This design was run with a modified .lib file in place of the original IHP SG13G2 PDK's. Gate delays, capacitances and power were changed (see the excerpt below), so these are not the results of the original IHP SG13G2. The PDK's .lef, .gds and wire RC files are unchanged.

`src/rtl/mac_accum.sv`:
```
// mac_accum: signed int8 dot-product accumulator with a requantizing output.
//
// A vector starts when start is seen in IDLE. The accumulator is loaded with
// bias, then VEC_LEN (act_in * wgt_in) terms are accepted while in ACCUM.
// Each accepted product is registered and added to the accumulator one
// cycle later. When the last product has been added, the sum is requantized
// with a round-half-up arithmetic right shift by SHIFT, saturated to
// WIDTH_OUT bits, and presented on data_out with a one-cycle valid_out pulse.
//
// Ports:
//   clk        rising-edge clock
//   rst_n      asynchronous active-low reset, synchronous release
//   start      begin a new vector (sampled only in IDLE)
//   bias       signed WIDTH_ACC, loaded into the accumulator on start
//   valid_in   act_in/wgt_in carry a term this cycle
//   act_in     signed WIDTH_IN activation
//   wgt_in     signed WIDTH_IN weight
//   ready_in   terms are accepted this cycle (ACCUM only)
//   busy       high in every state except IDLE
//   data_out   signed WIDTH_OUT requantized result, held until the next one
//   valid_out  one-cycle pulse marking a new data_out
module mac_accum #(
  parameter int WIDTH_IN  = 8,
  parameter int WIDTH_ACC = 32,
  parameter int WIDTH_OUT = 16,
  parameter int VEC_LEN   = 16,
  parameter int SHIFT     = 4
) (
  input  logic                        clk,
  input  logic                        rst_n,
  input  logic                        start,
  input  logic signed [WIDTH_ACC-1:0] bias,
  input  logic                        valid_in,
  input  logic signed [WIDTH_IN-1:0]  act_in,
  input  logic signed [WIDTH_IN-1:0]  wgt_in,
  output logic                        ready_in,
  output logic                        busy,
  output logic signed [WIDTH_OUT-1:0] data_out,
  output logic                        valid_out
);

  typedef enum logic [1:0] {
    IDLE  = 2'd0,
    ACCUM = 2'd1,
    DRAIN = 2'd2,
    EMIT  = 2'd3
  } state_t;

  localparam int CNT_W = (VEC_LEN > 1) ? $clog2(VEC_LEN) : 1;
  localparam logic [CNT_W-1:0] LAST_IDX = CNT_W'(VEC_LEN - 1);

  // Rounding constant 2^(SHIFT-1), or zero when there is no shift.
  localparam int RND_SH = (SHIFT > 0) ? SHIFT - 1 : 0;
  localparam logic signed [WIDTH_ACC:0] ROUND_C =
    (SHIFT > 0) ? ((WIDTH_ACC+1)'(1) << RND_SH) : '0;

  // Saturation bounds expressed in the WIDTH_ACC+1 requantization width.
  localparam logic signed [WIDTH_ACC:0] OUT_MAX =
    {{(WIDTH_ACC+2-WIDTH_OUT){1'b0}}, {(WIDTH_OUT-1){1'b1}}};
  localparam logic signed [WIDTH_ACC:0] OUT_MIN = ~OUT_MAX;

  state_t                       state_reg, state_next;
  logic [CNT_W-1:0]             cnt_reg;
  logic signed [WIDTH_ACC-1:0]  acc_reg;
  logic signed [WIDTH_ACC-1:0]  prod_reg;
  logic                         prod_v_reg;

  logic                         accept;
  logic                         last_term;
  logic signed [2*WIDTH_IN-1:0] prod_full;
  logic signed [WIDTH_ACC:0]    rounded;
  logic signed [WIDTH_ACC:0]    shifted;
  logic signed [WIDTH_OUT-1:0]  sat_val;

  assign accept    = (state_reg == ACCUM) && valid_in;
  assign last_term = accept && (cnt_reg == LAST_IDX);
  assign prod_full = act_in * wgt_in;

  // Next-state and state-decoded outputs.
  always_comb begin
    state_next = state_reg;
    ready_in   = 1'b0;
    busy       = 1'b1;
    case (state_reg)
      IDLE: begin
        busy = 1'b0;
        if (start) state_next = ACCUM;
      end
      ACCUM: begin
        ready_in = 1'b1;
        if (last_term) state_next = DRAIN;
      end
      DRAIN:   state_next = EMIT;
      EMIT:    state_next = IDLE;
      default: state_next = IDLE;
    endcase
  end

  // Requantization: sign-extend by one bit so the rounding add cannot wrap,
  // then floor-shift and clamp into the output range.
  assign rounded = {acc_reg[WIDTH_ACC-1], acc_reg} + ROUND_C;
  assign shifted = rounded >>> SHIFT;

  always_comb begin
    if (shifted > OUT_MAX)
      sat_val = {1'b0, {(WIDTH_OUT-1){1'b1}}};
    else if (shifted < OUT_MIN)
      sat_val = {1'b1, {(WIDTH_OUT-1){1'b0}}};
    else
      sat_val = shifted[WIDTH_OUT-1:0];
  end

  always_ff @(posedge clk or negedge rst_n) begin
    if (!rst_n) begin
      state_reg  <= IDLE;
      cnt_reg    <= '0;
      acc_reg    <= '0;
      prod_reg   <= '0;
      prod_v_reg <= 1'b0;
      data_out   <= '0;
      valid_out  <= 1'b0;
    end else begin
      state_reg  <= state_next;
      prod_v_reg <= accept;
      valid_out  <= (state_reg == EMIT);

      if (accept) begin
        prod_reg <= WIDTH_ACC'(prod_full);
        cnt_reg  <= cnt_reg + CNT_W'(1);
      end

      // A start load and a pending product never coincide: the last product
      // is added in DRAIN, two cycles before the block can be back in IDLE.
      if ((state_reg == IDLE) && start) begin
        acc_reg <= bias;
        cnt_reg <= '0;
      end else if (prod_v_reg) begin
        acc_reg <= acc_reg + prod_reg;
      end

      if (state_reg == EMIT) data_out <= sat_val;
    end
  end

endmodule
```
`config.mk`:
```
export PLATFORM = ihp-sg13g2
export DESIGN_NAME = mac_accum
export DESIGN_NICKNAME = d
export VERILOG_FILES = /design/src/rtl/mac_accum.sv
export SDC_FILE = /design/constraint.sdc
export NUM_CORES = 1
export LEC_CHECK = 0
export BUFFER_PORTS_ARGS = -buffer_cell sg13g2_buf_2
export CAP_MARGIN = 25
export CORE_MARGIN = 22
export CORE_UTILIZATION = 40
export CTS_CLUSTER_DIAMETER = 100
export CTS_CLUSTER_SIZE = 6
export DETAILED_ROUTE_END_ITERATION = 8
export GPL_ROUTABILITY_DRIVEN = 1
export GPL_TIMING_DRIVEN = 0
export HOLD_SLACK_MARGIN = 0.12
export LIB_FILES = /design/modified/sg13g2_stdcell_typ_1p20V_25C.lib
export PLACE_DENSITY_LB_ADDON = 0.2
export SYNTH_ARGS = -nofsm -noshare
export SYNTH_HDL_FRONTEND = slang
export SYNTH_SLANG_ARGS = --single-unit
```
`constraint.sdc`:
```
create_clock -name clk -period 2.03 [get_ports clk]
set_clock_uncertainty 0.1 [all_clocks]
set_input_delay 0.203 -clock clk [delete_from_list [all_inputs] [get_ports clk]]
set_output_delay 0.203 -clock clk [all_outputs]
set_load 0.01 [all_outputs]
```
`ihp-sg13g2_excerpts/config.mk`:
```
# Some lines of ihp-sg13g2/config.mk
# The design's config.mk overrides what is set with ?=.
export DONT_USE_CELLS += \
sg13g2_lgcp_1 \
sg13g2_sighold \
sg13g2_slgcp_1 \
sg13g2_dfrbp_2
export CORE_MARGIN ?= 17.5
export PLACE_DENSITY ?= 0.65
export MIN_ROUTING_LAYER    ?= Metal2
export MAX_ROUTING_LAYER    ?= Metal5
```
`ihp-sg13g2_excerpts/tech.lef`:
```
# Some lines of ihp-sg13g2/lef/sg13g2_tech.lef
LAYER Metal2
  TYPE ROUTING ;
  DIRECTION VERTICAL ;
  PITCH 0.48 ;
  WIDTH 0.20 ;
END Metal2
LAYER Metal3
  TYPE ROUTING ;
  DIRECTION HORIZONTAL ;
  PITCH 0.42 ;
  WIDTH 0.20 ;
END Metal3
LAYER Metal4
  TYPE ROUTING ;
  DIRECTION VERTICAL ;
  PITCH 0.48 ;
  WIDTH 0.20 ;
END Metal4
LAYER Metal5
  TYPE ROUTING ;
  DIRECTION HORIZONTAL ;
  PITCH 0.42 ;
  WIDTH 0.20 ;
END Metal5
# Some lines of ihp-sg13g2/lef/sg13g2_stdcell.lef
SITE CoreSite
  CLASS CORE ;
  SIZE 0.48 BY 3.78 ;
END CoreSite
```
`ihp-sg13g2_excerpts/setRC.tcl`:
```
# Some lines of ihp-sg13g2/setRC.tcl
# kohm/um and pF/um, for estimates until the routed wires are extracted.
set_layer_rc -layer Metal2 -resistance 2.53519E-03 -capacitance 1.69121E-04
set_layer_rc -layer Metal3 -resistance 1.54329E-03 -capacitance 1.82832E-04
set_layer_rc -layer Metal4 -resistance 6.31424E-04 -capacitance 1.66454E-04
set_layer_rc -layer Metal5 -resistance 6.84051E-04 -capacitance 8.57431E-05
set_wire_rc -signal -resistance 2.07259E-03 -capacitance 1.73072E-04
set_wire_rc -clock -resistance 2.48603E-03 -capacitance 1.44812E-04
```
`ihp-sg13g2_excerpts/modified/cells.lib`:
```
/* modified .lib: these are not the original PDK's values */
/* An excerpt, not the whole library; the values are the modified ones that the flow read. It holds,
   for a selection of cell families, the type with the most total area after synthesis of run 1.
   Some cells of the worst setup path after synthesis of run 1 are included. Some of that path's
   arcs have their delay table, with only the index points near the path's slews and loads. Of an
   arc's conditions, only those that set its delay on the path are kept. The other tables are
   samples, cut to their first index points. Everything else is left out. */
/* /design/modified/sg13g2_stdcell_typ_1p20V_25C.lib (modified) */
library (sg13g2_stdcell_typ_1p20V_25C) {
  delay_model : table_lookup;
  capacitive_load_unit (1,pf);
  leakage_power_unit : "1pW";
  time_unit : "1ns";
  voltage_unit : "1V";
  input_threshold_pct_fall : 50;
  input_threshold_pct_rise : 50;
  nom_voltage : 1.2;
  output_threshold_pct_fall : 50;
  output_threshold_pct_rise : 50;
  slew_lower_threshold_pct_fall : 20;
  slew_lower_threshold_pct_rise : 20;
  slew_upper_threshold_pct_fall : 80;
  slew_upper_threshold_pct_rise : 80;
  power_lut_template (POWER_7x7ds1) {
    variable_1 : input_transition_time;
    variable_2 : total_output_net_capacitance;
  }
  lu_table_template (TIMING_DELAY_7x7ds1) {
    variable_1 : input_net_transition;
    variable_2 : total_output_net_capacitance;
  }
  power_lut_template (passive_POWER_7x1ds1) {
    variable_1 : input_transition_time;
  }
  cell (sg13g2_a21oi_1) {
    area : 9.072;
    cell_leakage_power : 225.52;
    pin (Y) {
      direction : "output";
      function : "!((A1*A2)+B1)";
      max_capacitance : 0.3;
      timing () {
        related_pin : "A2";
        timing_sense : negative_unate;
        timing_type : combinational;
        cell_fall (TIMING_DELAY_7x7ds1) {
          index_1 ("0.0186, 0.0966, 0.174");
          index_2 ("0.001, 0.0234, 0.039");
          values ( \
            "0.0288594, 0.0912404, 0.133487", \
            "0.0478666, 0.115885, 0.158482", \
            "0.0603609, 0.137229, 0.181541" \
          );
        }
      }
    }
    pin (A1) {
      direction : "input";
      capacitance : 0.00295364;
    }
    pin (A2) {
      direction : "input";
      capacitance : 0.0029885;
    }
    pin (B1) {
      direction : "input";
      capacitance : 0.00282072;
    }
  }
  cell (sg13g2_and2_1) {
    area : 9.072;
    cell_leakage_power : 261.459;
    pin (X) {
      direction : "output";
      function : "(A*B)";
      max_capacitance : 0.3;
    }
    pin (A) {
      direction : "input";
      capacitance : 0.00254256;
    }
    pin (B) {
      direction : "input";
      capacitance : 0.00253612;
    }
  }
  cell (sg13g2_and4_1) {
    area : 14.5152;
    pin (X) {
      direction : "output";
      function : "(A*B*C*D)";
      max_capacitance : 0.3;
      timing () {
        related_pin : "D";
        timing_sense : positive_unate;
        timing_type : combinational;
        cell_rise (TIMING_DELAY_7x7ds1) {
          index_1 ("0.0186, 0.0966");
          index_2 ("0.001, 0.0234, 0.039");
          values ( \
            "0.114529, 0.182462, 0.219794", \
            "0.137448, 0.205695, 0.242923" \
          );
        }
      }
    }
    pin (A) {
      direction : "input";
      capacitance : 0.00236977;
    }
    pin (B) {
      direction : "input";
      capacitance : 0.00249579;
    }
    pin (C) {
      direction : "input";
      capacitance : 0.00249119;
    }
    pin (D) {
      direction : "input";
      capacitance : 0.00249915;
    }
  }
  cell (sg13g2_buf_1) {
    area : 7.2576;
    cell_leakage_power : 220.634;
    pin (X) {
      direction : "output";
      function : "A";
      max_capacitance : 0.3;
    }
    pin (A) {
      direction : "input";
      capacitance : 0.00181071;
    }
  }
  cell (sg13g2_buf_4) {
    area : 14.5152;
    pin (X) {
      direction : "output";
      function : "A";
      max_capacitance : 1.2;
      timing () {
        related_pin : "A";
        timing_sense : positive_unate;
        timing_type : combinational;
        cell_rise (TIMING_DELAY_7x7ds1) {
          index_1 ("0.0186, 0.0966");
          index_2 ("0.001, 0.0936");
          values ( \
            "0.0375572, 0.0776302", \
            "0.0596579, 0.100358" \
          );
        }
      }
    }
    pin (A) {
      direction : "input";
      capacitance : 0.00296172;
    }
  }
  cell (sg13g2_dfrbpq_1) {
    area : 48.9888;
    cell_leakage_power : 673.881;
    pin (Q) {
      direction : "output";
      function : "IQ";
      max_capacitance : 0.3;
      timing () {
        related_pin : "CLK";
        timing_sense : non_unate;
        timing_type : rising_edge;
        cell_rise (TIMING_DELAY_7x7ds1) {
          index_1 ("0.0186, 0.0966, 0.174");
          index_2 ("0.001, 0.0234");
          values ( \
            "0.0812822, 0.115209", \
            "0.100819, 0.135045", \
            "0.114167, 0.14833" \
          );
        }
      }
    }
    pin (CLK) {
      direction : "input";
      capacitance : 0.00213265;
      internal_power () {
        rise_power (passive_POWER_7x1ds1) {
          index_1 ("0.0186, 0.0966");
          values ( \
            "0.0146922, 0.0141785" \
          );
        }
      }
    }
    pin (D) {
      direction : "input";
      capacitance : 0.00109311;
    }
    pin (RESET_B) {
      direction : "input";
      capacitance : 0.00391673;
    }
    ff (IQ,IQN) {
      clear : "RESET_B'";
      clocked_on : "CLK";
      next_state : "D";
    }
  }
  cell (sg13g2_inv_1) {
    area : 5.4432;
    cell_leakage_power : 76.2339;
    pin (Y) {
      direction : "output";
      function : "!(A)";
      max_capacitance : 0.3;
      timing () {
        related_pin : "A";
        timing_sense : negative_unate;
        timing_type : combinational;
        cell_rise (TIMING_DELAY_7x7ds1) {
          index_1 ("0.0186, 0.0966");
          index_2 ("0.001, 0.0234");
          values ( \
            "0.0131614, 0.054334", \
            "0.0254934, 0.0815226" \
          );
        }
      }
    }
    pin (A) {
      direction : "input";
      capacitance : 0.00326889;
    }
  }
  cell (sg13g2_mux2_1) {
    area : 18.144;
    cell_leakage_power : 665.115;
    pin (X) {
      direction : "output";
      function : "(!S*A0)+(S*A1)";
      max_capacitance : 0.3;
      timing () {
        related_pin : "S";
        timing_sense : negative_unate;
        timing_type : combinational;
        when : "(A0 * !A1)";
        cell_fall (TIMING_DELAY_7x7ds1) {
          index_1 ("0.0186, 0.0966");
          index_2 ("0.001, 0.0234, 0.039");
          values ( \
            "0.1095, 0.1617, 0.190241", \
            "0.135874, 0.188018, 0.216654" \
          );
        }
      }
    }
    pin (A0) {
      direction : "input";
      capacitance : 0.00214102;
    }
    pin (A1) {
      direction : "input";
      capacitance : 0.00222115;
    }
    pin (S) {
      direction : "input";
      capacitance : 0.00388874;
    }
  }
  cell (sg13g2_nand2_1) {
    area : 7.2576;
    cell_leakage_power : 160.866;
    pin (Y) {
      direction : "output";
      function : "!(A*B)";
      max_capacitance : 0.3;
      internal_power () {
        related_pin : "B";
        rise_power (POWER_7x7ds1) {
          index_1 ("0.0186, 0.0966, 0.174");
          index_2 ("0.001, 0.0234, 0.039");
          values ( \
            "0.0025895, 0.00278536, 0.0027526", \
            "0.00238699, 0.00260465, 0.00261155", \
            "0.00254143, 0.00252279, 0.00257205" \
          );
        }
      }
    }
    pin (A) {
      direction : "input";
      capacitance : 0.00268391;
    }
    pin (B) {
      direction : "input";
      capacitance : 0.00276965;
    }
  }
  cell (sg13g2_nand2_2) {
    area : 10.8864;
    pin (Y) {
      direction : "output";
      function : "!(A*B)";
      max_capacitance : 0.6;
      timing () {
        related_pin : "B";
        timing_sense : negative_unate;
        timing_type : combinational;
        cell_fall (TIMING_DELAY_7x7ds1) {
          index_1 ("0.0186, 0.0966");
          index_2 ("0.001, 0.0468");
          values ( \
            "0.0244841, 0.097225", \
            "0.0418695, 0.124212" \
          );
        }
      }
    }
    pin (A) {
      direction : "input";
      capacitance : 0.00520021;
    }
    pin (B) {
      direction : "input";
      capacitance : 0.00531321;
    }
  }
  cell (sg13g2_nor2_1) {
    area : 7.2576;
    cell_leakage_power : 157.555;
    pin (Y) {
      direction : "output";
      function : "!(A+B)";
      max_capacitance : 0.3;
    }
    pin (A) {
      direction : "input";
      capacitance : 0.00252376;
    }
    pin (B) {
      direction : "input";
      capacitance : 0.00242282;
    }
  }
  cell (sg13g2_nor3_1) {
    area : 9.072;
    pin (Y) {
      direction : "output";
      function : "!(A+B+C)";
      max_capacitance : 0.3;
      timing () {
        related_pin : "B";
        timing_sense : negative_unate;
        timing_type : combinational;
        cell_rise (TIMING_DELAY_7x7ds1) {
          index_1 ("0.0186, 0.0966");
          index_2 ("0.001, 0.0234");
          values ( \
            "0.0663358, 0.251253", \
            "0.0897291, 0.277971" \
          );
        }
      }
    }
    pin (A) {
      direction : "input";
      capacitance : 0.00249911;
    }
    pin (B) {
      direction : "input";
      capacitance : 0.00250848;
    }
    pin (C) {
      direction : "input";
      capacitance : 0.00240597;
    }
  }
  cell (sg13g2_o21ai_1) {
    area : 9.072;
    cell_leakage_power : 334.33;
    pin (Y) {
      direction : "output";
      function : "!((A1+A2)*B1)";
      max_capacitance : 0.3;
      timing () {
        related_pin : "A1";
        timing_sense : negative_unate;
        timing_type : combinational;
        cell_rise (TIMING_DELAY_7x7ds1) {
          index_1 ("0.0186, 0.0966, 0.174");
          index_2 ("0.001, 0.0234, 0.039");
          values ( \
            "0.0334207, 0.111813, 0.165492", \
            "0.0476741, 0.128016, 0.181836", \
            "0.056942, 0.141882, 0.1959" \
          );
        }
      }
    }
    pin (A1) {
      direction : "input";
      capacitance : 0.00394471;
    }
    pin (A2) {
      direction : "input";
      capacitance : 0.0039085;
    }
    pin (B1) {
      direction : "input";
      capacitance : 0.00375527;
    }
  }
  cell (sg13g2_or2_1) {
    area : 9.072;
    cell_leakage_power : 260.812;
    pin (X) {
      direction : "output";
      function : "(A+B)";
      max_capacitance : 0.3;
      timing () {
        related_pin : "A";
        timing_sense : positive_unate;
        timing_type : combinational;
        cell_rise (TIMING_DELAY_7x7ds1) {
          index_1 ("0.0186, 0.0966");
          index_2 ("0.001, 0.0234, 0.039");
          values ( \
            "0.0479117, 0.10399, 0.140908", \
            "0.0795008, 0.136024, 0.172987" \
          );
        }
      }
    }
    pin (A) {
      direction : "input";
      capacitance : 0.00259219;
    }
    pin (B) {
      direction : "input";
      capacitance : 0.00241198;
    }
  }
  cell (sg13g2_xnor2_1) {
    area : 14.5152;
    cell_leakage_power : 455.755;
    pin (Y) {
      direction : "output";
      function : "!(A^B)";
      max_capacitance : 0.3;
      timing () {
        related_pin : "A";
        timing_sense : non_unate;
        timing_type : combinational;
        cell_rise (TIMING_DELAY_7x7ds1) {
          index_1 ("0.0186, 0.0966, 0.174");
          index_2 ("0.001, 0.0234, 0.039");
          values ( \
            "0.0369893, 0.126762, 0.187916", \
            "0.0557177, 0.148636, 0.210038", \
            "0.0673521, 0.16753, 0.229461" \
          );
        }
      }
      internal_power () {
        related_pin : "B";
        rise_power (POWER_7x7ds1) {
          index_1 ("0.0186, 0.0966, 0.174");
          index_2 ("0.001, 0.0234");
          values ( \
            "0.0105797, 0.0105357", \
            "0.0101312, 0.0103409", \
            "0.0101387, 0.0103594" \
          );
        }
      }
    }
    pin (A) {
      direction : "input";
      capacitance : 0.00483474;
    }
    pin (B) {
      direction : "input";
      capacitance : 0.00437595;
    }
  }
}
```
Results with the modified .lib:
# Cells and area after synthesis of run 1, for the excerpt's cell types
[synth_cell_usage]
columns = ["cell_type", "n", "total_area_um2"]
rows = [
  ["dfrbpq_1", 72, 3527.2],
  ["xnor2_1", 116, 1683.8],
  ["nand2_1", 181, 1313.6],
  ["o21ai_1", 136, 1233.8],
  ["a21oi_1", 76, 689.5],
  ["nor2_1", 72, 522.5],
  ["buf_1", 71, 515.3],
  ["and2_1", 31, 281.2],
  ["mux2_1", 13, 235.9],
  ["inv_1", 37, 201.4],
  ["nor3_1", 18, 163.3],
  ["or2_1", 15, 136.1],
  ["and4_1", 6, 87.1],
  ["buf_4", 4, 58.1],
  ["nand2_2", 3, 32.7],
  ["types not in the excerpt (22)", 248, 2907.7],
  ["total", 1099, 13589.1],
]

# Slew, load and delay along the worst setup path after synthesis of run 1
# No wires, ideal clock.
[synth_path_start]
kind = "input -> register"
input_arrival_ns = 0.2030
[synth_path_arcs]
columns = ["cell_type", "arc", "edge_in_out", "input_transition_ns", "load_pF", "cell_delay_ns"]
rows = [
  ["buf_4", "A to X", "rise to rise", 0.0000, 0.0156, 0.0386],
  ["nand2_2", "B to Y", "rise to fall", 0.0171, 0.0232, 0.0594],
  ["xnor2_1", "B to Y", "fall to rise", 0.0578, 0.0068, 0.0658],
  ["mux2_1", "S to X", "rise to fall", 0.0618, 0.0025, 0.1276],
  ["nor3_1", "B to Y", "fall to rise", 0.0268, 0.0044, 0.0969],
  ["xnor2_1", "B to Y", "rise to rise", 0.0882, 0.0079, 0.0802],
  ["xnor2_1", "A to Y", "rise to rise", 0.0704, 0.0101, 0.0867],
  ["xnor2_1", "A to Y", "rise to rise", 0.0785, 0.0107, 0.0914],
  ["nand3_1", "A to Y", "rise to fall", 0.0846, 0.0029, 0.0568],
  ["a221oi_1", "B2 to Y", "fall to rise", 0.0440, 0.0088, 0.1232],
  ["nor2_2", "B to Y", "rise to fall", 0.1182, 0.0208, 0.0819],
  ["o21ai_1", "A2 to Y", "fall to rise", 0.0552, 0.0029, 0.0429],
  ["a221oi_1", "A1 to Y", "rise to fall", 0.0353, 0.0021, 0.0421],
  ["buf_2", "A to X", "fall to fall", 0.0412, 0.0150, 0.0479],
  ["o21ai_1", "A1 to Y", "fall to rise", 0.0194, 0.0026, 0.0390],
  ["and4_1", "D to X", "rise to rise", 0.0320, 0.0074, 0.1380],
  ["a21oi_1", "A2 to Y", "rise to fall", 0.0457, 0.0022, 0.0389],
  ["mux2_1", "A1 to X", "fall to fall", 0.0242, 0.0011, 0.0787],
]
[synth_capture]
arrival_time_ns = 1.5389
required_ns = 1.8680
slack_ns = 0.3291

Results with the modified .lib:
==> results.md, run 1 <==
* Main area contributors after synthesis: dfrbpq_1, xnor2_1, nand2_1, o21ai_1, xor2_1
* Area Overhead vs Synth at 22.83%
* Failing checks: fanout limit
* Initial Util at 40.74%
* Crit share post-route at 94.74%
* Share of layout cells above drive strength 1 at 9.729%
* Final slew viol count at 0
* CTS sink cnt at 72
* Worst vdd ir at 0.009865 V
* Slowest library cell on the worst path: and4_1
* Pleak at 1942 nW
* Cell Chain, Critical Path: buf_2 > buf_8 > buf_1 > buf_2 > buf_1 > nand4_1 > o21ai_1 > xnor2_1 > xnor2_1 > o21ai_1 > and4_1 > buf_1 > nand3_1 > a221oi_1 > buf_2 > nor2_2 > o21ai_1 > a221oi_1 > buf_2 > o21ai_1 > and4_1 > a21oi_2 > mux2_1
* Clock latency on the worst-skew pair at 0.13 ns
* Multi-input gate area at 9010 µm²
* Final Util at 50.04%
* PwrDens at 679.7 nW/µm²
* List of most frequent post-synthesis cells: nand2_1, o21ai_1, xnor2_1, a21oi_1
* Seq pwr share at 35.3%
* R2R cell count at 21
* DRC viols at 0
* Netlist cell types at 37
* Crit-path max cell delay at 0.15 ns
* Count leader, synth: nand2_1
* Placement row count at 48
* Inserted Clock Buffers at 17
* Hold slack at 0.1291 ns
* Startpoint types: primary input
* Global-route wire length before repair at 49.36 mm
* Top Family by Delay on Critical Path: buffers and inverters
* CP required at 2.00 ns
* RSZ-0062 raised after global routing: true
* Core Region at 33360 µm²
* IO Pins at 71
* Port-buffer cells at 56
* # placed instances at 1215
* # setup viols final at 0
* GRT Util Overall at 7.993%
* Die W at 228.3 µm
* WS Path Type: primary input to register
* Max-fanout violation count at 1
* Initial drt markers at 372
* GPL Wtd Cong at 0.4954
* Vias in the first global route at 7937
* Final-layout fill cell count at 2065
* WHS Path Cells at 2
* HPWL after DPL at 24.20 mm
* H-tree depth at 4
* CP Data Arrival Time at 1.89 ns
* Clock share of power at 18.6%
* Reg clk slew, reported paths at 0.01 ns
* Largest net degree at the start of global routing at 17
* Die Ht at 228.3 µm
* CP Max Fanout at 8
* Critical Path Stages at 23
* Top-area cell type share of the netlist area at 25.96%
* Psw at 2.929 mW
* Yosys top cell by area: dfrbpq_1
* Setup crit end kind: register
* Routed WL at 31.06 mm
* Vias at 7895
* Die ar. at 52130 µm²
* Largest register FFs at 32
* Status: finished with violations
* Seq cells post-synth at 72
* Final min period at 1.923 ns
* Least-Margin Pin Slew at 0.2341 ns
* Post-synthesis sequential area ratio at 25.96%
* Share of power burned in combinational logic at 46.1%
* Mapped Avg Cell Area at 12.37 µm²
* First-pass iteration count of the detailed router at 4
* Worst Path Buf+Inv at 8
* Final hold violation count at 0
* Synthesis Warnings at 1
* Top FF cell, synth: dfrbpq_1
* Synthesized instance count at 1099
* Maxcap violations at 0
* Total grt overflow at 0
* Syn Std Cell Area at 13590 µm²
* # Taps at 0
* Setup TNS at 0 ns
* Storage element area at 3527 µm²
* Peak Freq at 520.0 MHz
* Rel. slew slack at 90.66%
* Clock root buffer: buf_8
* CTS tree: built
* WL/cell at 23.43 µm
* Syn_nets at 1151
* Vias/cell at 5.954
* Switching part of the total at 25.82%
* Routed Antenna Nets at 0
* Internal power at 8.415 mW
* Initial antenna violation count at 0
* Final non-filler cell total at 1326
* Final net count at 1372
* Diodes inserted at 0
* Hold crit path type: register to register
* Clock Path Buffers at 2
-- what timing repair did --
item	in CTS	in global routing
resized for setup	0	1
setup endpoints to repair	0	6
setup buffers	0	9
hold endpoints to repair	68	0
hold buffers	77	0
-- layer usage --
| layer | part of all wire, % | GRT usage (%) | wire length [µm] |
|---|---|---|---|
| Metal4 | 3.7 | 0.1022 | 1149 |
| Metal2 | 53 | 20.58 | 16600 |
| Metal3 | 43 | 12.24 | 13320 |
| Metal5 | 0 | 0 | 0 |
-- stage by stage --
step / total power, mW / setup WS (ns) / area (µm²)
2_1_floorplan: 7.510 / 0.3291 / 13590
3_3_place_gp: 8.311 / 0.0009786 / 14100
3_5_place_dp: 8.474 / -0.1232 / 14530
4_1_cts: 11.29 / 0.01944 / 16610
5_1_grt: 11.99 / -0.04113 / 16690
6_report: 11.35 / 0.1067 / 16690
-- power by group through the flow --
stage / registers, mW / clock network [mW] / logic (mW)
floorplan: 4.02 / 0 / 3.49
global placement: 4.02 / 0 / 4.29
detailed placement: 4.03 / 0 / 4.44
CTS: 4.00 / 2.12 / 5.16
global route: 4.06 / 2.17 / 5.76
finish: 4.01 / 2.11 / 5.23
-- area by class of cell --
class | instances | area share [%]
Sequential cell | 72 | 21.13
Multi-Input combinational cell | 890 | 53.98
Timing Repair Buffer | 202 | 13.63
Clock buffer | 25 | 4.924
Inverter | 38 | 1.250
Buffer | 99 | 5.087
-- tightest hold or removal path: stages, from the launching register on --
cell	delay, ns
dfrbpq_1	0.10
xor2_1	0.07
a21oi_1	0.04
-- cell usage in the layout, fill, tap and decap left out, drive strengths merged --
cell / synthesis / final
dfrbpq: 72 / 72
xor2: 53 / 53
nand4: 18 / 18
nand3b: 7 / 7
a21oi: 78 / 78
a21o: 14 / 14
mux2: 13 / 13
buf: 99 / 249
or2: 16 / 16
xnor2: 116 / 116
nor2: 75 / 75
nand2: 184 / 184
nor2b: 15 / 15
or4: 1 / 1
o21ai: 136 / 136
or3: 2 / 2
and4: 6 / 6
nor3: 20 / 20
nand2b: 26 / 26
dlygate4sd3: 0 / 77
a22oi: 21 / 21
nand3: 28 / 28
and3: 7 / 7
a221oi: 11 / 11
and2: 31 / 31
nor4: 12 / 12
inv: 38 / 38
-- logic make-up after synthesis --
logic type / synth area share (%)
XOR/XNOR: 18.05
AND/OR/NAND/NOR: 27.95
flip-flops: 25.96
multiplexers: 1.736
buffers and inverters: 7.784
AO/OA/AOI/OAI: 18.53
-- path summary, 6_finish.rpt --
| path | to | slack [ns] | from |
|---|---|---|---|
| min in group asynchronous | prod_reg[11] | 0.24 | rst_n |
| max in group asynchronous | prod_reg[5] | 1.43 | rst_n |
| max reg2reg | acc_reg[26] | 0.13 | prod_reg[0] |
| min reg2reg | acc_reg[2] | 0.13 | acc_reg[2] |
| max | prod_reg[15] | 0.11 | act_in[2] |
| min | acc_reg[2] | 0.13 | acc_reg[2] |
(Power assumes the default switching activity.)
==> run 2: changes to the inputs <==
--- a/config.mk
+++ b/config.mk
@@ -5,6 +5,7 @@
 export SDC_FILE = /design/constraint.sdc
 export NUM_CORES = 1
 export LEC_CHECK = 0
+export ABC_AREA = 1
 export BUFFER_PORTS_ARGS = -buffer_cell sg13g2_buf_2
 export CAP_MARGIN = 25
 export CORE_MARGIN = 22
Results with the modified .lib:
==> run 2 against run 1 <==
  * Critical endpoint is now data_out[0]
  * Sequential share of layout area rose by 0.50 points
  * The run still ends with fanout limit unresolved
  * Clock-buffer cell count did not move
  * Power rose by 13%
  * Critical path depth rose by 8
  * Largest cell class unchanged
  * Die area fell by 2.3%
  * Clock power barely moved
==> results.md, run 2 <==
* Netlist cell types at 30
* Setup TNS at 0 ns
* Vias/cell at 5.615
* Top-area cell type share of the netlist area at 26.72%
* Diodes inserted at 0
* GPL Wtd Cong at 0.5207
* CP dominant cell by count: nor2_2
* FF-to-FF End: data_out[0]
* Peak Freq at 528.4 MHz
* CP Max Fanout at 8
* Metal4 wire length at 1.219 mm
* Hold EP: acc_reg[0]
* RSZ-0062 raised after global routing: false
* Crit share post-route at 93.23%
* Routed WL at 29.18 mm
* Failing checks: fanout limit
* Slowest library cell on the worst path: dlygate4sd3_1
* Seq cells post-synth at 72
* Final Cell Area at 16310 µm²
* Least-Margin Pin Slew at 0.1670 ns
* Most frequent cells in the layout: nand2_1, inv_1, o21ai_1
* Final hold violation count at 0
* Initial drt markers at 380
* Yosys top cell by area: dfrbpq_1
* Mapped Avg Cell Area at 11.69 µm²
* PwrDens at 783.5 nW/µm²
* IO Pins at 71
* R2r startpoint: acc_reg[6]
* Final slew viol count at 0
* Worst vdd ir at 0.01953 V
* Final Util at 50.59%
* Die ar. at 50930 µm²
* Largest net degree at the start of global routing at 17
* Reg clk slew, reported paths at 0.01 ns
* Rel. slew slack at 93.34%
* Core Region at 32230 µm²
* HPWL after DPL at 23.33 mm
* Pleak at 1868 nW
* Routed Antenna Nets at 0
* Die W at 225.7 µm
* Status: finished with violations
* Hold crit path type: register to register
* Syn_nets at 1181
* Commonest non-fill, non-tap cell in the layout: nand2_1
* Area Overhead vs Synth at 23.50%
* H-tree depth at 4
* WHS Path Cells at 3
* Global-route wire length before repair at 46.12 mm
* # placed instances at 1226
* # setup viols final at 0
* CP Data Arrival Time at 1.86 ns
* Synthesis Warnings at 1
* Port-buffer cells at 55
* R2R setup slack at 0.14 ns
* Max-fanout violation count at 1
* Syn Std Cell Area at 13200 µm²
* WS Path Type: register to register
* Clock Path Buffers at 2
* Setup WS pre-CTS at 0.1971 ns
* CP required at 2.00 ns
* Clock root buffer: buf_8
* Vias in the first global route at 7490
* Placement row count at 47
* Inserted Clock Buffers at 17
* Die Ht at 225.7 µm
* Setup crit end kind: register
* Crit-path max cell delay at 0.19 ns
* Vias at 7536
* Total grt overflow at 0
* Final min period at 1.892 ns
* GRT Util Overall at 7.707%
* Initial Util at 40.96%
* Count leader, synth: nand2_1
* CTS tree: built
* Maxcap violations at 0
* Top FF cell, synth: dfrbpq_1
* Clock latency on the worst-skew pair at 0.13 ns
* Synthesized instance count at 1129
* Cell Area, Placed at 14010 µm²
* # Taps at 0
* Share of layout cells above drive strength 1 at 9.463%
* WL/cell at 21.75 µm
* Final net count at 1388
* WL Metal2 at 15.86 mm
* Initial antenna violation count at 0
* Final non-filler cell total at 1342
* R2R cell count at 31
* DRC viols at 0
* Metal3 wire length at 12.09 mm
* Post-synthesis sequential area ratio at 26.72%
* Main area contributors after synthesis: dfrbpq_1, nand2_1, o21ai_1, xnor2_1, xor2_1
* Post_cts resized at 0
* Final WS setup at 0.1375 ns
* List of most frequent post-synthesis cells: nand2_1, inv_1, o21ai_1, xnor2_1, nor2_1
* Hold_sp: acc_reg[0]
* Largest register FFs at 32
* Startpoint types: register
* CTS sink cnt at 72
* First-pass iteration count of the detailed router at 6
## run 2: cell count changes after synthesis, moves of 16 or more
cell	delta
inv_1	+116
xnor2_1	-22
buf_2	-16
nand2_1	+29
buf_1	-29
o21ai_1	+16
and2_1	-20
## run 2: layer usage
layer | track usage (%) | vias up | share of wire (%)
Metal2 | 20.00 | 3311 | 54
Metal4 | 0.2423 | 2 | 4.2
Metal5 | 0 | - | 0.027
Metal3 | 11.57 | 179 | 41
Metal1 | - | 4044 | -
## run 2: logic make-up (layout without fill, tap and decap cells)
kind of cell	after synthesis	count (layout)	share of synthesized area (%)
flops	72	72	26.72
simple gates	401	401	24.16
xor+xnor	162	162	17.81
buf+inv	221	434	11.45
compound gates	273	273	19.87
## run 2: cell type report
type | instances | area, µm²
buffer | 60 | 620.5
sequential | 72 | 3527
timing repair buffer | 188 | 2281
clock buffer | 25 | 821.9
fill | 1972 | 15930
multi-input combinational | 836 | 8165
inverter | 161 | 890.9
## run 2: power breakdown
group / total (mW) / switching (mW) / internal [mW]
combinational: 6.71 / 3.02 / 3.69
clock: 2.10 / 0.429 / 1.67
sequential: 3.97 / 0.201 / 3.77
total: 12.8 / 3.65 / 9.13
## run 2: worst max-delay path by stage
stage | startpoint | endpoint | slack (ns) | depth (start not counted)
2_1_floorplan | wgt_in[6] | prod_reg[15] | 0.48 | 19
3_3_place_gp | wgt_in[0] | prod_reg[15] | 0.29 | 22
3_5_place_dp | wgt_in[0] | prod_reg[15] | 0.20 | 23
4_1_cts | acc_reg[6] | data_out[2] | 0.11 | 31
5_1_grt | acc_reg[3] | acc_reg[28] | 0.02 | 23
6_report | acc_reg[6] | data_out[0] | 0.14 | 31
## run 2: stage by stage
stage                     hold WS [ns]  power [mW]
after floorplan                0.03635       8.235
after CTS                       0.1201       12.73
final                           0.1229       12.78
after global routing            0.1348       13.54
after global placement         0.04411       9.241
after detailed placement       0.04569       9.428
## run 2: timing repair
item                                    in CTS  in global routing
hold buffers                                89                  1
endpoints found under the setup margin       0                  8
setup buffers                                0                  1
hold endpoints to repair                    67                  1
## run 2: critical path: cells and delay by family (launching register included)
family | cells | cell delay, ns
and+or+nand+nor | 15 | 0.90
AOI/OAI and AO/OA | 3 | 0.16
buffers and inverters | 13 | 0.61
DFF | 1 | 0.09
==> run 3: changes to the inputs <==
--- a/config.mk
+++ b/config.mk
@@ -17,7 +17,7 @@
 export GPL_TIMING_DRIVEN = 0
 export HOLD_SLACK_MARGIN = 0.12
 export LIB_FILES = /design/modified/sg13g2_stdcell_typ_1p20V_25C.lib
-export PLACE_DENSITY_LB_ADDON = 0.2
+export PLACE_DENSITY_LB_ADDON = 0.12
 export SYNTH_ARGS = -nofsm -noshare
 export SYNTH_HDL_FRONTEND = slang
 export SYNTH_SLANG_ARGS = --single-unit
Results with the modified .lib:
==> run 3 against run 2 <==
  * The flow still finishes with violations (fanout limit)
  * Register-to-register slack about the same
  * Final cell count down 0.15%
  * Clock power about the same
  * Routed wire length increased by 1.3%
  * Worst hold slack improved by 0.0011 ns
  * Clock-buffer cell count stayed put
  * Die area did not move
  * Critical endpoint is now acc_reg[30]
==> results.md, run 3 (synthesis results as in run 2) <==
* Status: finished with violations
* Failing checks: fanout limit
* PwrDens at 786.9 nW/µm²
* Max-fanout violation count at 1
* Placement row count at 47
* Clock latency on the worst-skew pair at 0.13 ns
* # placed instances at 1225
* Global-route wire length before repair at 46.89 mm
* Worst vdd ir at 0.009932 V
* HPWL after DPL at 23.63 mm
* Final slew viol count at 0
* Area Overhead vs Synth at 23.32%
* WL/cell at 22.06 µm
* Final Util at 50.51%
* R2R setup slack at 0.15 ns
* Die ar. at 50930 µm²
* Crit share post-route at 92.66%
* Diodes inserted at 0
* Setup WS pre-CTS at 0.1524 ns
* Total grt overflow at 0
* Startpoint types: register
* # setup viols final at 0
* Final non-filler cell total at 1340
* CTS sink cnt at 72
* Largest net degree at the start of global routing at 17
* Final WS setup at 0.1491 ns
* Die Ht at 225.7 µm
* DRC viols at 0
* Inserted Clock Buffers at 17
* Vias at 7448
* GRT Util Overall at 7.798%
* Initial Util at 40.96%
* Least-Margin Pin Slew at 0.1606 ns
* IO Pins at 71
* Largest register FFs at 32
* Reg clk slew, reported paths at 0.01 ns
* Core Region at 32230 µm²
* Initial drt markers at 358
* CP Data Arrival Time at 1.85 ns
* Final min period at 1.881 ns
* Routed Antenna Nets at 0
* Clock Path Buffers at 2
* Total Power at 12.81 mW
* Port-buffer cells at 55
* Share of layout cells above drive strength 1 at 9.478%
* Commonest non-fill, non-tap cell in the layout: nand2_1
* Pleak at 1854 nW
* H-tree depth at 4
* Maxcap violations at 0
* First-pass iteration count of the detailed router at 4
* Vias/cell at 5.558
* Setup TNS at 0 ns
* Rel. slew slack at 93.60%
* CP Max Fanout at 3
* Peak Freq at 531.7 MHz
* WS Path Type: register to register
* # Taps at 0
* Setup crit end kind: register
* Final hold violation count at 0
* Most frequent cells in the layout: nand2_1, inv_1, o21ai_1
* Initial antenna violation count at 0
* GPL Wtd Cong at 0.5113
* RSZ-0062 raised after global routing: false
* Die W at 225.7 µm
* Vias in the first global route at 7603
* Routed WL at 29.56 mm
* CTS tree: built
* Clock root buffer: buf_8
* Hold crit path type: register to register
* CP required at 2.00 ns
* Final net count at 1386
run 3: cell types whose count changed in the layout (fill, tap and decap cells not counted), sizes merged:
cell | previous run | this run
buf | 183 | 182
dlygate4sd3 | 90 | 89
run 3: area by class of cell:
cell class | instances | area [µm²]
clock buffers | 25 | 821.9
inverters | 161 | 890.9
multi-input cells | 836 | 8165
repair buffers | 186 | 2257
plain buffers | 60 | 620.5
flip-flops and latches | 72 | 3527
fillers | 2028 | 15950
run 3: metal layers:
layer / GRT usage [%] / routed length, µm / vias up
Metal4: 0.2163 / 977 / 0
Metal5: 0 / 0 / -
Metal3: 11.57 / 12040 / 135
Metal1: - / - / 4039
Metal2: 20.44 / 16540 / 3274
run 3: worst paths after layout:
path,start,to,cells after the start
max,acc_reg[3],acc_reg[30],22
min in group asynchronous,rst_n,acc_reg[7],2
min,acc_reg[29],acc_reg[29],3
min reg2reg,acc_reg[29],acc_reg[29],3
max in group asynchronous,rst_n,acc_reg[25],4
max reg2reg,acc_reg[3],acc_reg[30],22
run 3: critical path, cell delays in order, from the launching register on:
cell and delay, ns:
dfrbpq_1 0.10, dlygate4sd3_1 0.19, inv_1 0.03, nand2b_1 0.04
nand2_1 0.06, a21oi_1 0.06, o21ai_1 0.06, a21oi_1 0.07
nand2b_1 0.06, nand3_1 0.04, nand3_1 0.07, a21oi_1 0.08
o21ai_1 0.04, a21oi_1 0.07, o21ai_1 0.07, o21ai_1 0.10
a21oi_1 0.09, o21ai_1 0.09, a21oi_1 0.08, xnor2_1 0.07
o21ai_1 0.05, o21ai_1 0.02, dlygate4sd3_1 0.19
run 3: timing repair:
action,in CTS,in global routing
resized for setup,0,0
endpoints found under the hold margin,66,0
hold buffers,89,0
setup endpoints to repair,0,4
setup buffers,0,1
run 3: power breakdown:
group,internal (mW),switching [mW]
clock network,1.67,0.431
logic,3.73,3.02
registers,3.77,0.197
total,9.16,3.65
run 3: metrics by stage:
stage	hold WS [ns]	cell area, µm²
after floorplan	0.03635	13200
after global placement	0.04552	13700
after detailed placement	0.04637	14000
after CTS	0.1201	16280
after global routing	0.1281	16280
final	0.1240	16280
